## src/rtl/bound_flasher_pkg.sv

```systemverilog
// Shared phase encoding for the bound flasher lamp sequencer.
package bound_flasher_pkg;

  localparam int PHASE_W = 3;

  localparam logic [PHASE_W-1:0] PH_IDLE = 3'd0;
  localparam logic [PHASE_W-1:0] PH_UP1  = 3'd1;
  localparam logic [PHASE_W-1:0] PH_DN1  = 3'd2;
  localparam logic [PHASE_W-1:0] PH_UP2  = 3'd3;
  localparam logic [PHASE_W-1:0] PH_DN2  = 3'd4;
  localparam logic [PHASE_W-1:0] PH_UP3  = 3'd5;
  localparam logic [PHASE_W-1:0] PH_DN3  = 3'd6;

endpackage

```

## src/rtl/flasher_tick.sv

```systemverilog
// Step prescaler: tick is high on every DIV-th cycle after the last clear.
module flasher_tick #(
  parameter int DIV = 1
) (
  input  logic clk,
  input  logic rst,
  input  logic clr,
  output logic tick
);

  localparam int CW = (DIV > 1) ? $clog2(DIV) : 1;

  logic [CW-1:0] cnt;

  assign tick = (cnt == CW'(DIV - 1));

  always_ff @(posedge clk) begin
    if (rst || clr) begin
      cnt <= '0;
    end else if (tick) begin
      cnt <= '0;
    end else begin
      cnt <= cnt + CW'(1);
    end
  end

endmodule

```

## src/rtl/bound_flasher_gen.sv

```systemverilog
// Thermometer lamp sequencer: up/down sweeps between two bounds with flick kickback.
module bound_flasher_gen
  import bound_flasher_pkg::*;
#(
  parameter int WIDTH   = 16,
  parameter int BOUND_A = 5,
  parameter int BOUND_B = 10,
  parameter int DIV     = 1
) (
  input  logic               clk,
  input  logic               rst,
  input  logic               flick,
  input  logic               auto_rep,
  output logic [WIDTH-1:0]   lamps,
  output logic [PHASE_W-1:0] phase,
  output logic               busy,
  output logic               done
);

  if (!(BOUND_A > 0 && BOUND_A < BOUND_B && BOUND_B < WIDTH - 1 && DIV >= 1)) begin : g_param_check
    $error("bound_flasher_gen: need 0 < BOUND_A < BOUND_B < WIDTH-1 and DIV >= 1");
  end

  localparam int LW = $clog2(WIDTH + 1);

  logic [LW-1:0]      level, level_up, level_dn, level_nxt;
  logic [PHASE_W-1:0] phase_nxt;
  logic               done_nxt;
  logic               tick;
  logic               clr;
  logic               at_bound;

  // Prescaler is held cleared while idle so the first step lands DIV cycles after start.
  assign clr = (phase == PH_IDLE);

  flasher_tick #(.DIV(DIV)) u_tick (
    .clk  (clk),
    .rst  (rst),
    .clr  (clr),
    .tick (tick)
  );

  always_comb begin
    level_up  = (level == LW'(WIDTH)) ? level : level + LW'(1);
    level_dn  = (level == '0) ? level : level - LW'(1);
    at_bound  = (level_up == LW'(BOUND_A + 1)) || (level_up == LW'(BOUND_B + 1));
    level_nxt = level;
    phase_nxt = phase;
    done_nxt  = 1'b0;
    case (phase)
      PH_IDLE: if (flick || auto_rep) begin
        level_nxt = LW'(1);
        phase_nxt = PH_UP1;
      end
      PH_UP1: if (tick) begin
        level_nxt = level_up;
        if (level_up == LW'(BOUND_A + 1)) phase_nxt = PH_DN1;
      end
      PH_DN1: if (tick) begin
        level_nxt = level_dn;
        if (level_dn == '0) phase_nxt = PH_UP2;
      end
      PH_UP2: if (tick) begin
        level_nxt = level_up;
        if (flick && at_bound) phase_nxt = PH_DN1;
        else if (level_up == LW'(BOUND_B + 1)) phase_nxt = PH_DN2;
      end
      PH_DN2: if (tick) begin
        level_nxt = level_dn;
        if (level_dn == LW'(BOUND_A)) phase_nxt = PH_UP3;
      end
      PH_UP3: if (tick) begin
        level_nxt = level_up;
        if (flick && at_bound) phase_nxt = PH_DN2;
        else if (level_up == LW'(WIDTH)) phase_nxt = PH_DN3;
      end
      PH_DN3: if (tick) begin
        level_nxt = level_dn;
        if (level_dn == '0) begin
          phase_nxt = PH_IDLE;
          done_nxt  = 1'b1;
        end
      end
      default: begin
        level_nxt = '0;
        phase_nxt = PH_IDLE;
      end
    endcase
  end

  always_ff @(posedge clk) begin
    if (rst) begin
      level <= '0;
      phase <= PH_IDLE;
      done  <= 1'b0;
    end else begin
      level <= level_nxt;
      phase <= phase_nxt;
      done  <= done_nxt;
    end
  end

  always_comb begin
    lamps = '0;
    for (int unsigned j = 0; j < WIDTH; j++) begin
      lamps[j] = (j < 32'(level));
    end
  end

  assign busy = (phase != PH_IDLE);

endmodule
```

## config.mk

```make
export PLATFORM = ihp-sg13g2
export DESIGN_NAME = bound_flasher_gen
export DESIGN_NICKNAME = d
export VERILOG_FILES = /design/src/rtl/bound_flasher_pkg.sv /design/src/rtl/flasher_tick.sv /design/src/rtl/bound_flasher_gen.sv
export SDC_FILE = /design/constraint.sdc
export NUM_CORES = 1
export LEC_CHECK = 0
export BUFFER_PORTS_ARGS = -buffer_cell sg13g2_buf_4
export CORE_MARGIN = 22
export CORE_UTILIZATION = 30
export CTS_CLUSTER_SIZE = 4
export DETAILED_ROUTE_END_ITERATION = 6
export HOLD_SLACK_MARGIN = 0.1
export MAX_ROUTING_LAYER = Metal4
export SLEW_MARGIN = 20
export SYNTH_ARGS = -nofsm -noshare
export SYNTH_HDL_FRONTEND = slang
export SYNTH_SLANG_ARGS = --single-unit
```

## constraint.sdc

```tcl
create_clock -name clk -period 2.79 [get_ports clk]
set_input_delay 0.4185 -clock clk [delete_from_list [all_inputs] [get_ports clk]]
set_output_delay 0.4185 -clock clk [all_outputs]
set_load 0.02 [all_outputs]
```

# == Word level (Yosys, flattened, before mapping) ==
# Index checks and enable logic that the tools add are counted.
# Widths: inputs -> output; s select.
# op_classes
addsub,3
n_lt_le_gt_ge,16
eq_ne,26
muxes,23
bitwise_logic,2
n_reduce_logical,14
# op_table
op,n
$mux 3,15
$lt 4x5->1 const A,8
$ne 2x2->1 const B,13
$mux 5,5
$pmux 3 s7,1
$lt 3x5->1 const A,4
$pmux 5 s3,1
$reduce_and 13->1,1
$eq 5x3->1 const B,2
$eq 5x5->1 const B,2
$logic_not 5->1,2
$lt 1x5->1 const A,2
$lt 2x5->1 const A,2
$eq 3x3->1 const B,3
$reduce_or 3->1,3
$eq 3x2->1 const B,2
$ne 3x3->1 const B,2
$add 5x1->5 const B,1
$eq 5x4->1 const B,1
$sub 5x1->5 const B,1
$eq 3x1->1 const B,1
$logic_not 3->1,1
$logic_or 1x1->1,3
$reduce_and 3->1,1
6 further kinds,7
# word_totals
regBits,10
input_bits,4

# == Longest topological paths before layout ==
# Gate-level depths: netlist of the first run.
# logic_depth
ltp_word,8
depth_mapped,8
depth_no_buf,6

# == Hierarchy ==
# A second synthesis of the first run with hierarchy kept.
# unflattened
cells_unflattened,148
area_unflattened_um2,1904.9
# by_module_without_submodules
mod,instances,cells_per_inst,area_each_um2,seq_area_each_um2
bound_flasher_gen,1,144,1834.1,440.9
flasher_tick,1,4,70.8,49.0

# == Least setup slack after synthesis of the first run ==
# Ideal clock, no wire load.
# synth_path
path_type,register to output
startpoint,register level[4]
endpoint,output lamps[10]
t_arrival_ns,0.722
required_time_ns,2.372
setup_slack_ns,1.649
path_stages_with_launch,6
path_buffers,2
cell_sequence,dfrbpq_1 buf_16 inv_1 buf_2 nand2_1 and2_1
# synth_via
elab_chain_len,1
# synth_lines
element,line,text
"start, declared",bound_flasher_gen.sv:26,"logic [LW-1:0] level, level_up, level_dn, level_nxt;"
"start signal, assigned",bound_flasher_gen.sv:97,level <= level_nxt;
$lt 4x5->1,bound_flasher_gen.sv:106,lamps[j] = (j < 32'(level));
"end, declared",bound_flasher_gen.sv:14,"output logic [WIDTH-1:0] lamps,"
# No other way between the ends.

# == Worst setup path after layout of the first run ==
# layout_path
startpoint,register level[1]
endpoint,output lamps[10]
# Same word-level chain as after synthesis.

==> run metrics, run 1 <==
status finished, final reports clean; area of the multi-input gates 1080 um^2; Post-Layout Cell Count 186; Gates resized, CTS repair 0; clk root buf buf_4; Starting Density 0.313; relative slew slack 0.813; Syn Area/Cell 12.4 um^2; Highest Clock Rate around 650 MHz; CP arrival 1.13 ns; most frequent cells in the layout buf_4 (27), nor2_1 (16), a21oi_1 (16); fillers 401; CTS tree done; vias 1,078; skew final 0.00228 ns; clk sink count 10; H-tree levels 1; post-DP HPWL 3360 um; Seq/Total Area, Yosys 0.264; initial antenna violation count 0; Tapcells 0; # rows 20; DR DRC count 0; CP endpoint kind primary output; placed cell count 183; Tmin final ~1.5 ns; Design Area, Final between 2000 and 2500 um^2; GRT Resource Usage Total 0.0528; routed vias/inst a little under 6; DIE WIDTH 123 um; Clock Latency Late Sink 0.17 ns; r2r setup slk 1.41 ns; setup tns final 0 ns; power per cell area roughly 270 nW/um^2; Clock transition at path regs 0.04 ns; Hold Fails Final Rpt 0; maximum buffer depth of the clock tree 2; R2R depth 7; max_cap viols 0; LEAKAGE 242 nW; Placer Congestion 0.645; Max Fanout on Critical Path 8; DP Area about 2100 um^2; worst hold slack between 0.3 and 0.4 ns; worst slew pin tran 0.469 ns; area leader, netlist dfrbpq_1; wire per inst 21.8 um; largest net degree at the start of global routing 9; final period utilization 0.555; global-route wire length before repair 6540 um; post-synth top area share 0.264; Die Footprint 15,000 um^2; Pins Over Slew Limit 0; most common cell after layout, fill and taps aside buf_4; ratio of cells with drive above 1 in the final layout 0.183; WL Metal3 around 2000 um; initial DRC count 86; Nets 192; WL final 4060 um; routed length on Metal4 51 um; Post-CTS Setup Bufs 0; GR Overflow Total 0; wire length on Metal2 2050 um; Hold WC Path Type reg -> reg; CP Launch Type flip-flop; first drt pass iteration count 4; vias in the first global route between 1,000 and 1,500; synth unique cells 30; VDD IR-drop max 2.27 mV; Yosys Warn Count 1; Req. time, crit path 2.37 ns; FF-to-FF Start phase[0]; register bit total from synthesis 10; Final setup viols 0; antenna cells 0; Layout area overhead 17.7%; Routed Antenna Nets 0; RR Endpoint level[4]; core box area roughly 5900 um^2; Num CTS Buffers 3; port bufs 24; Main synth FF type dfrbpq_1; Crit. Startpoint level[1]; Die Y 123 um; I/O Pins 25; Syn Std Cell Area 1850 um^2; RSZ-0062 raised after global routing false; worst setup path class reg -> out; CTS Hold Bufs 0; Syn Inst Count 150; max-fanout violation count 0; Setup crit end lamps[10]; Reg area 490 um^2; synth top area cells dfrbpq_1 (26%), a21oi_1 (7.8%), o21ai_1 (7.3%)
how the worst min path moves through the flow:
stage / to / slack, ns / depth (start not counted) / start
floorplan: done / 0.32 / 2 / u_tick.cnt
global placement: level[0] / 0.31 / 2 / level[0]
detailed placement: level[0] / 0.32 / 2 / level[0]
CTS: level[0] / 0.33 / 2 / level[0]
global route: done / 0.36 / 1 / phase[0]
finish: level[0] / 0.33 / 2 / level[0]
sequential cells by signal (all words and copies together), names as in the netlist:
register and count:
u_tick.cnt 1, level 5, phase 3, done 1
area by class of cell:
type	count	area share
Timing Repair Buffer	36	0.200
Clock buffer	3	0.0200
Multi-Input combinational cell	116	0.493
Sequential cell	10	0.224
Tie cell	11	0.0366
Inverter	10	0.0266
synth_stat cells, types with 4 or more instances:
| library cell | count |
|---|---|
| and2_1 | 6 |
| nand2_1 | 13 |
| nand3b_1 | 5 |
| nor3_1 | 11 |
| o21ai_1 | 15 |
| a22oi_1 | 4 |
| inv_1 | 8 |
| nor2b_1 | 6 |
| dfrbpq_1 | 10 |
| nand3_1 | 7 |
| nor2_1 | 16 |
| a21oi_1 | 16 |
| or2_1 | 5 |
metal layers:
layer   GRT usage  vias up  part of all wire
Metal4          0        0             0.013
Metal1          -      576                 -
Metal2     0.0926      482              0.50
Metal5          -        -                 0
Metal3     0.0625       20              0.48
metrics by stage:
stage	util	worst slack, ns	power (mW)
global placement	0.362	1.37	0.519
floorplan	-	1.65	0.440
detailed placement	0.362	1.35	0.519
finish	0.369	1.24	0.595
CTS	0.369	1.22	0.595
global route	0.369	1.12	0.632
critical path, cell delays in order, from the launching register on:
cell and delay, ns:
dfrbpq_1 0.23, buf_1 0.18, nor2b_2 0.18, nand3_1 0.17, and2_1 0.12, buf_4 0.08
logic make-up after synthesis:
family                 share of synthesized area
AND/OR/NAND/NOR                            0.375
other                                    0.00783
buffers and inverters                      0.148
AO/OA/AOI/OAI                              0.205
flip-flops                                 0.264
power by group:
group          switching [mW]  internal, mW
combinational           0.173         0.110
clock                  0.0351        0.0395
sequential             0.0151         0.222
total                   0.223         0.372
(Power assumes the default switching activity.)
==> run 2: changes to the inputs <==
==> constraint.sdc (replaced) <==
create_clock -name clk -period 1.6 [get_ports clk]
set_input_delay 0.24 -clock clk [delete_from_list [all_inputs] [get_ports clk]]
set_output_delay 0.24 -clock clk [all_outputs]
set_load 0.02 [all_outputs]
==> run 2 against run 1 <==
Design area stayed put. Clock power is 70% higher. Die area stayed put. Sequential share of layout area did not move. Cell count did not move. Critical path type unchanged. Critical endpoint is now lamps[14].
==> run metrics, run 2 (synthesis gave the netlist of run 1 again) <==
clk sink count 10 (unchanged); Clock transition at path regs 0.04 ns (about the same); port bufs 24 (unchanged); routed vias/inst 5.81 (was 5.80); DP Area 2140 um^2 (unchanged); I/O Pins 25 (unchanged); CTS tree done (unchanged); Tmin final around 1.3 ns; Sw Share 0.367 (was 0.375); GR Overflow Total 0 (unchanged); Gates resized, CTS repair 0 (unchanged); vias in the first global route 1,112 (was 1,044); # rows 20 (unchanged); initial DRC count 61 (was 86); Req. time, crit path 1.36 ns (was 2.37 ns); WL final 4080 um (was 4060 um); Tapcells 0 (unchanged); Hold WC Path Type in -> reg (was reg -> reg); Post-Layout Cell Count 186 (unchanged); Critical Path Most Common Cell nand2_1; switching pwr 0.377 mW (was 0.223 mW); Comb pwr share 0.466 (was 0.475); crit-path cells buf_1 > nand2_1 > or2_1 > nand2_1 > buf_4 (was buf_1 > nor2b_2 > nand3_1 > and2_1 > buf_4); initial antenna violation count 0 (unchanged); final period utilization 0.812; ratio of cells with drive above 1 in the final layout 0.183 (unchanged); routed length on Metal4 202 um (was 51 um); number of buffers and inverters on the critical path 2 (unchanged); wire per inst 21.9 um (was 21.8 um); Highest Clock Rate around 770 MHz; vias 1,080 (was 1,078); GRT Resource Usage Total 0.0532 (was 0.0528); LEAKAGE 241 nW (was 242 nW); Clock Latency Late Sink 0.17 ns (about the same); most frequent cells in the layout buf_4 (27), nor2_1 (16), a21oi_1 (16) (unchanged); clk root buf buf_4 (unchanged); most common cell after layout, fill and taps aside buf_4 (unchanged); first drt pass iteration count 4 (unchanged); r2r setup slk 0.33 ns (was 1.41 ns); clock network power share 0.123 (was 0.126); RSZ-0062 raised after global routing false (unchanged); Post-Place Setup Slack 0.368 ns (was 1.35 ns); max-fanout violation count 0 (unchanged); sequential fraction of design power 0.410 (was 0.399); largest net degree at the start of global routing 9 (unchanged); worst setup path class reg -> out (unchanged); skew final 0.00121 ns (was 0.00228 ns); CP Launch Type flip-flop (unchanged); cell family with most CP delay simple AND/OR/NAND/NOR gates (unchanged); Die Y 123 um (unchanged); core box area 5910 um^2 (unchanged); Pins Over Slew Limit 0 (unchanged); Layout Utilization 0.369 (unchanged); Routed Antenna Nets 0 (unchanged); power per cell area 470 nW/um^2 (was 273 nW/um^2); max incr delay on CP 0.24 ns (was 0.23 ns); H-tree levels 1 (unchanged); maximum buffer depth of the clock tree 2 (unchanged); Nets 192 (unchanged); relative slew slack 0.894 (was 0.813); post-DP HPWL 3350 um (was 3360 um); DR top layer Metal4 (unchanged); Starting Density 0.313 (unchanged); Top Registers level (5), phase (3) (unchanged); wire length on Metal2 1940 um (was 2050 um); internal power 0.649 mW (was 0.372 mW); status finished, final reports clean (unchanged); DR DRC count 0 (unchanged); setup tns final 0 ns (unchanged); Hold Fails Final Rpt 0 (unchanged); max FFs per register 5 (unchanged); worst hold slack 0.250 ns (was 0.326 ns); Max Fanout on Critical Path 7 (was 8); Post-CTS Setup Bufs 0 (unchanged); CP max stage cell dfrbpq_1 (unchanged); global-route wire length before repair 6550 um (was 6540 um); WL Metal3 1930 um (was 1960 um); max_cap viols 0 (unchanged); Layout area overhead 17.7% (unchanged); Die Footprint 15,000 um^2 (unchanged); Top reg by flops level (unchanged); CTS Hold Bufs 0 (unchanged); Num CTS Buffers 3 (unchanged); CP endpoint kind primary output (unchanged); worst slew pin tran 0.266 ns (was 0.469 ns); Final Worst Setup Slack 0.301 ns (was 1.24 ns); Pwr Total 1.03 mW (was 0.595 mW); CP arrival 1.06 ns (was 1.13 ns); VDD IR-drop max 3.15 mV (was 2.27 mV); Placer Congestion 0.632 (was 0.645); DIE WIDTH 123 um (unchanged); antenna cells 0 (unchanged); Final setup viols 0 (unchanged); Design Area, Final 2180 um^2 (unchanged); placed cell count 183 (unchanged)
run 2: worst reg2reg max path, stage delays in order, from the launching register on:
cell and delay [ns]:
dfrbpq_1 0.24, buf_1 0.17, nand2_1 0.14, or2_1 0.17, a221oi_1 0.20, nor2_1 0.08
o21ai_1 0.09, o21ai_1 0.06
run 2: worst paths after layout:
path / startpoint / endpoint / cells past startpoint
max reg2reg: level[2] / phase[0] / 7
min reg2reg: level[3] / level[3] / 2
max: level[2] / lamps[14] / 5
min: rst / phase[0] / 2
run 2: area by class of cell:
| cell class | count | area [um^2] |
|---|---|---|
| Timing Repair Buffer | 36 | 435 |
| Clock buffer | 3 | 43.5 |
| Fill cell | 401 | 3730 |
| Tie cell | 11 | 79.8 |
| Sequential cell | 10 | 490 |
| Inverter | 10 | 58.1 |
| Multi-Input combinational cell | 116 | 1080 |
run 2: per-layer routing:
metal / GRT usage / vias up
Metal1: - / 575
Metal2: 0.0883 / 482
Metal3: 0.0641 / 23
Metal4: 0.00369 / 0
Metal5: - / -
run 2: power by group through the flow:
stage          Clock, mW  Sequential [mW]  Combinational (mW)
6_report           0.127            0.421               0.479
5_1_grt            0.144            0.427               0.528
4_1_cts            0.134            0.422               0.482
3_5_place_dp           0            0.426               0.479
3_3_place_gp           0            0.424               0.491
2_1_floorplan          0            0.422               0.346
==> run 3: changes to the inputs <==
==> constraint.sdc (replaced) <==
create_clock -name clk -period 1.2 [get_ports clk]
set_input_delay 0.18 -clock clk [delete_from_list [all_inputs] [get_ports clk]]
set_output_delay 0.18 -clock clk [all_outputs]
set_load 0.02 [all_outputs]
==> run 3 against run 2 <==
Cell count up 9.7%. Clock-buffer cell count unchanged. Via count rose by 9.6%. Combinational power increased by 45%. Highest routed layer unchanged.
==> run metrics, run 3 (synthesis gave the netlist of run 1 again) <==
Layout Utilization 0.399 (was 0.369); worst setup path class reg -> reg (was reg -> out); post-DP HPWL 3570 um (was 3350 um); skew final 0.0102 ns (was 0.00121 ns); wire length on Metal2 2110 um (was 1940 um); Nets 210 (was 192); CP endpoint kind flip-flop (was primary output); Top reg by flops level (unchanged); Hold Fails Final Rpt 0 (unchanged); CTS tree done (unchanged); status finished, final reports clean (unchanged); H-tree levels 1 (unchanged); Final Worst Setup Slack 0.0370 ns (was 0.301 ns); Tapcells 0 (unchanged); Clock Latency Late Sink 0.17 ns (about the same); DR top layer Metal4 (unchanged); CP arrival 1.21 ns (was 1.06 ns); sequential fraction of design power 0.398 (was 0.410); GRT Resource Usage Total 0.0559 (was 0.0532); largest net degree at the start of global routing 9 (unchanged); power per cell area 610 nW/um^2 (was 470 nW/um^2); initial DRC count 86 (was 61); internal power 0.902 mW (was 0.649 mW); relative slew slack 0.915 (was 0.894); initial antenna violation count 0 (unchanged); max_cap viols 0 (unchanged); antenna cells 0 (unchanged); worst slew pin tran 0.213 ns (was 0.266 ns); LEAKAGE 230 nW (was 241 nW); max-fanout violation count 0 (unchanged); GR Overflow Total 0 (unchanged); global-route wire length before repair 6980 um (was 6550 um); Hold WC Path Type in -> reg (unchanged); vias in the first global route 1,146 (was 1,112); Die Footprint 15,000 um^2 (unchanged); most common cell after layout, fill and taps aside buf_4 (unchanged); I/O Pins 25 (unchanged); Starting Density 0.313 (unchanged); Clock transition at path regs 0.05 ns (was 0.04 ns); VDD IR-drop max 6.72 mV (was 3.15 mV); Max Fanout on Critical Path 7 (unchanged); final period utilization 0.969; Final setup viols 0 (unchanged); ratio of cells with drive above 1 in the final layout 0.250 (was 0.183); switching pwr 0.538 mW (was 0.377 mW); Highest Clock Rate 860 MHz; most frequent cells in the layout buf_4 (27), buf_1 (20), a21oi_1 (16) (was buf_4 (27), nor2_1 (16), a21oi_1 (16)); WL Metal3 2130 um (was 1930 um); Num CTS Buffers 3 (unchanged); wire per inst 21.8 um (was 21.9 um); port bufs 24 (unchanged); vias 1,184 (was 1,080); core box area 5910 um^2 (unchanged); clk sink count 10 (unchanged); routed vias/inst 5.80 (was 5.81); WL final 4440 um (was 4080 um); Top Registers level (5), phase (3) (unchanged); clock network power share 0.119 (was 0.123); Routed Antenna Nets 0 (unchanged); max FFs per register 5 (unchanged); Die Y 123 um (unchanged); maximum buffer depth of the clock tree 2 (unchanged); RSZ-0062 raised after global routing true (was false); Layout area overhead 27.4% (was 17.7%); Comb pwr share 0.483 (was 0.466); Pins Over Slew Limit 0 (unchanged); DR DRC count 0 (unchanged); DIE WIDTH 123 um (unchanged); routed length on Metal4 192 um (was 202 um); Sw Share 0.374 (was 0.367); Post-Place Setup Slack 0.0210 ns (was 0.368 ns); first drt pass iteration count 4 (unchanged); worst hold slack 0.163 ns (was 0.250 ns); Tmin final 1.16 ns; CTS Hold Bufs 0 (unchanged); CP Launch Type flip-flop (unchanged); Req. time, crit path 1.25 ns (was 1.36 ns); clk root buf buf_4 (unchanged); Placer Congestion 0.653 (was 0.632); # rows 20 (unchanged)
## run 3: cell count changes in the layout (fill, tap and decap cells not counted), sizes merged
| cell | delta |
|---|---|
| buf | +18 |
## run 3: repair_timing
item | CTS | global route
pin swaps | 0 | 4
resized for setup | 1 | 11
endpoints found under the setup margin | 2 | 13
setup buffers | 0 | 7
cloned | 0 | 0
## run 3: routing by layer
metal | vias to the layer above | GRT usage
Metal1 | 613 | -
Metal2 | 535 | 0.0935
Metal3 | 36 | 0.0676
Metal4 | 0 | 0.00277
Metal5 | - | -
## run 3: final timing paths
path | slack [ns] | startpoint | endpoint | cells past startpoint
max | 0.04 | level[1] | phase[1] | 7
min | 0.16 | rst | level[4] | 2
max reg2reg | 0.04 | level[1] | phase[1] | 7
min reg2reg | 0.33 | level[2] | level[2] | 2
## run 3: power by group through the flow
stage	logic [mW]	clock network, mW	registers (mW)
finish	0.695	0.172	0.574
global route	0.758	0.194	0.579
CTS	0.684	0.181	0.569
detailed placement	0.678	0	0.574
global placement	0.677	0	0.575
floorplan	0.461	0	0.562
## run 3: stage by stage
stage          power [mW]  area, um^2  std cells  setup TNS, ns
2_1_floorplan        1.02        1920        159              0
3_3_place_gp         1.25        2230        194              0
3_5_place_dp         1.25        2230        194              0
4_1_cts              1.43        2280        197              0
5_1_grt              1.53        2360        204        -0.0439
6_report             1.44        2360        204              0
## run 3: cell type report
type                            instances  area [um^2]
Clock buffer                            3         43.5
Fill cell                             412         3550
Inverter                               10         58.1
Multi-Input combinational cell        116         1080
Sequential cell                        10          499
Tie cell                               11         79.8
Timing Repair Buffer                   54          599
## run 3: critical path, stage by stage, from the launching register on
cell and delay (ns):
dfrbpq_2 0.24, buf_2 0.12, nand2_2 0.06, or2_1 0.14
a221oi_1 0.24, nor3_1 0.08, o21ai_1 0.11, o21ai_1 0.06
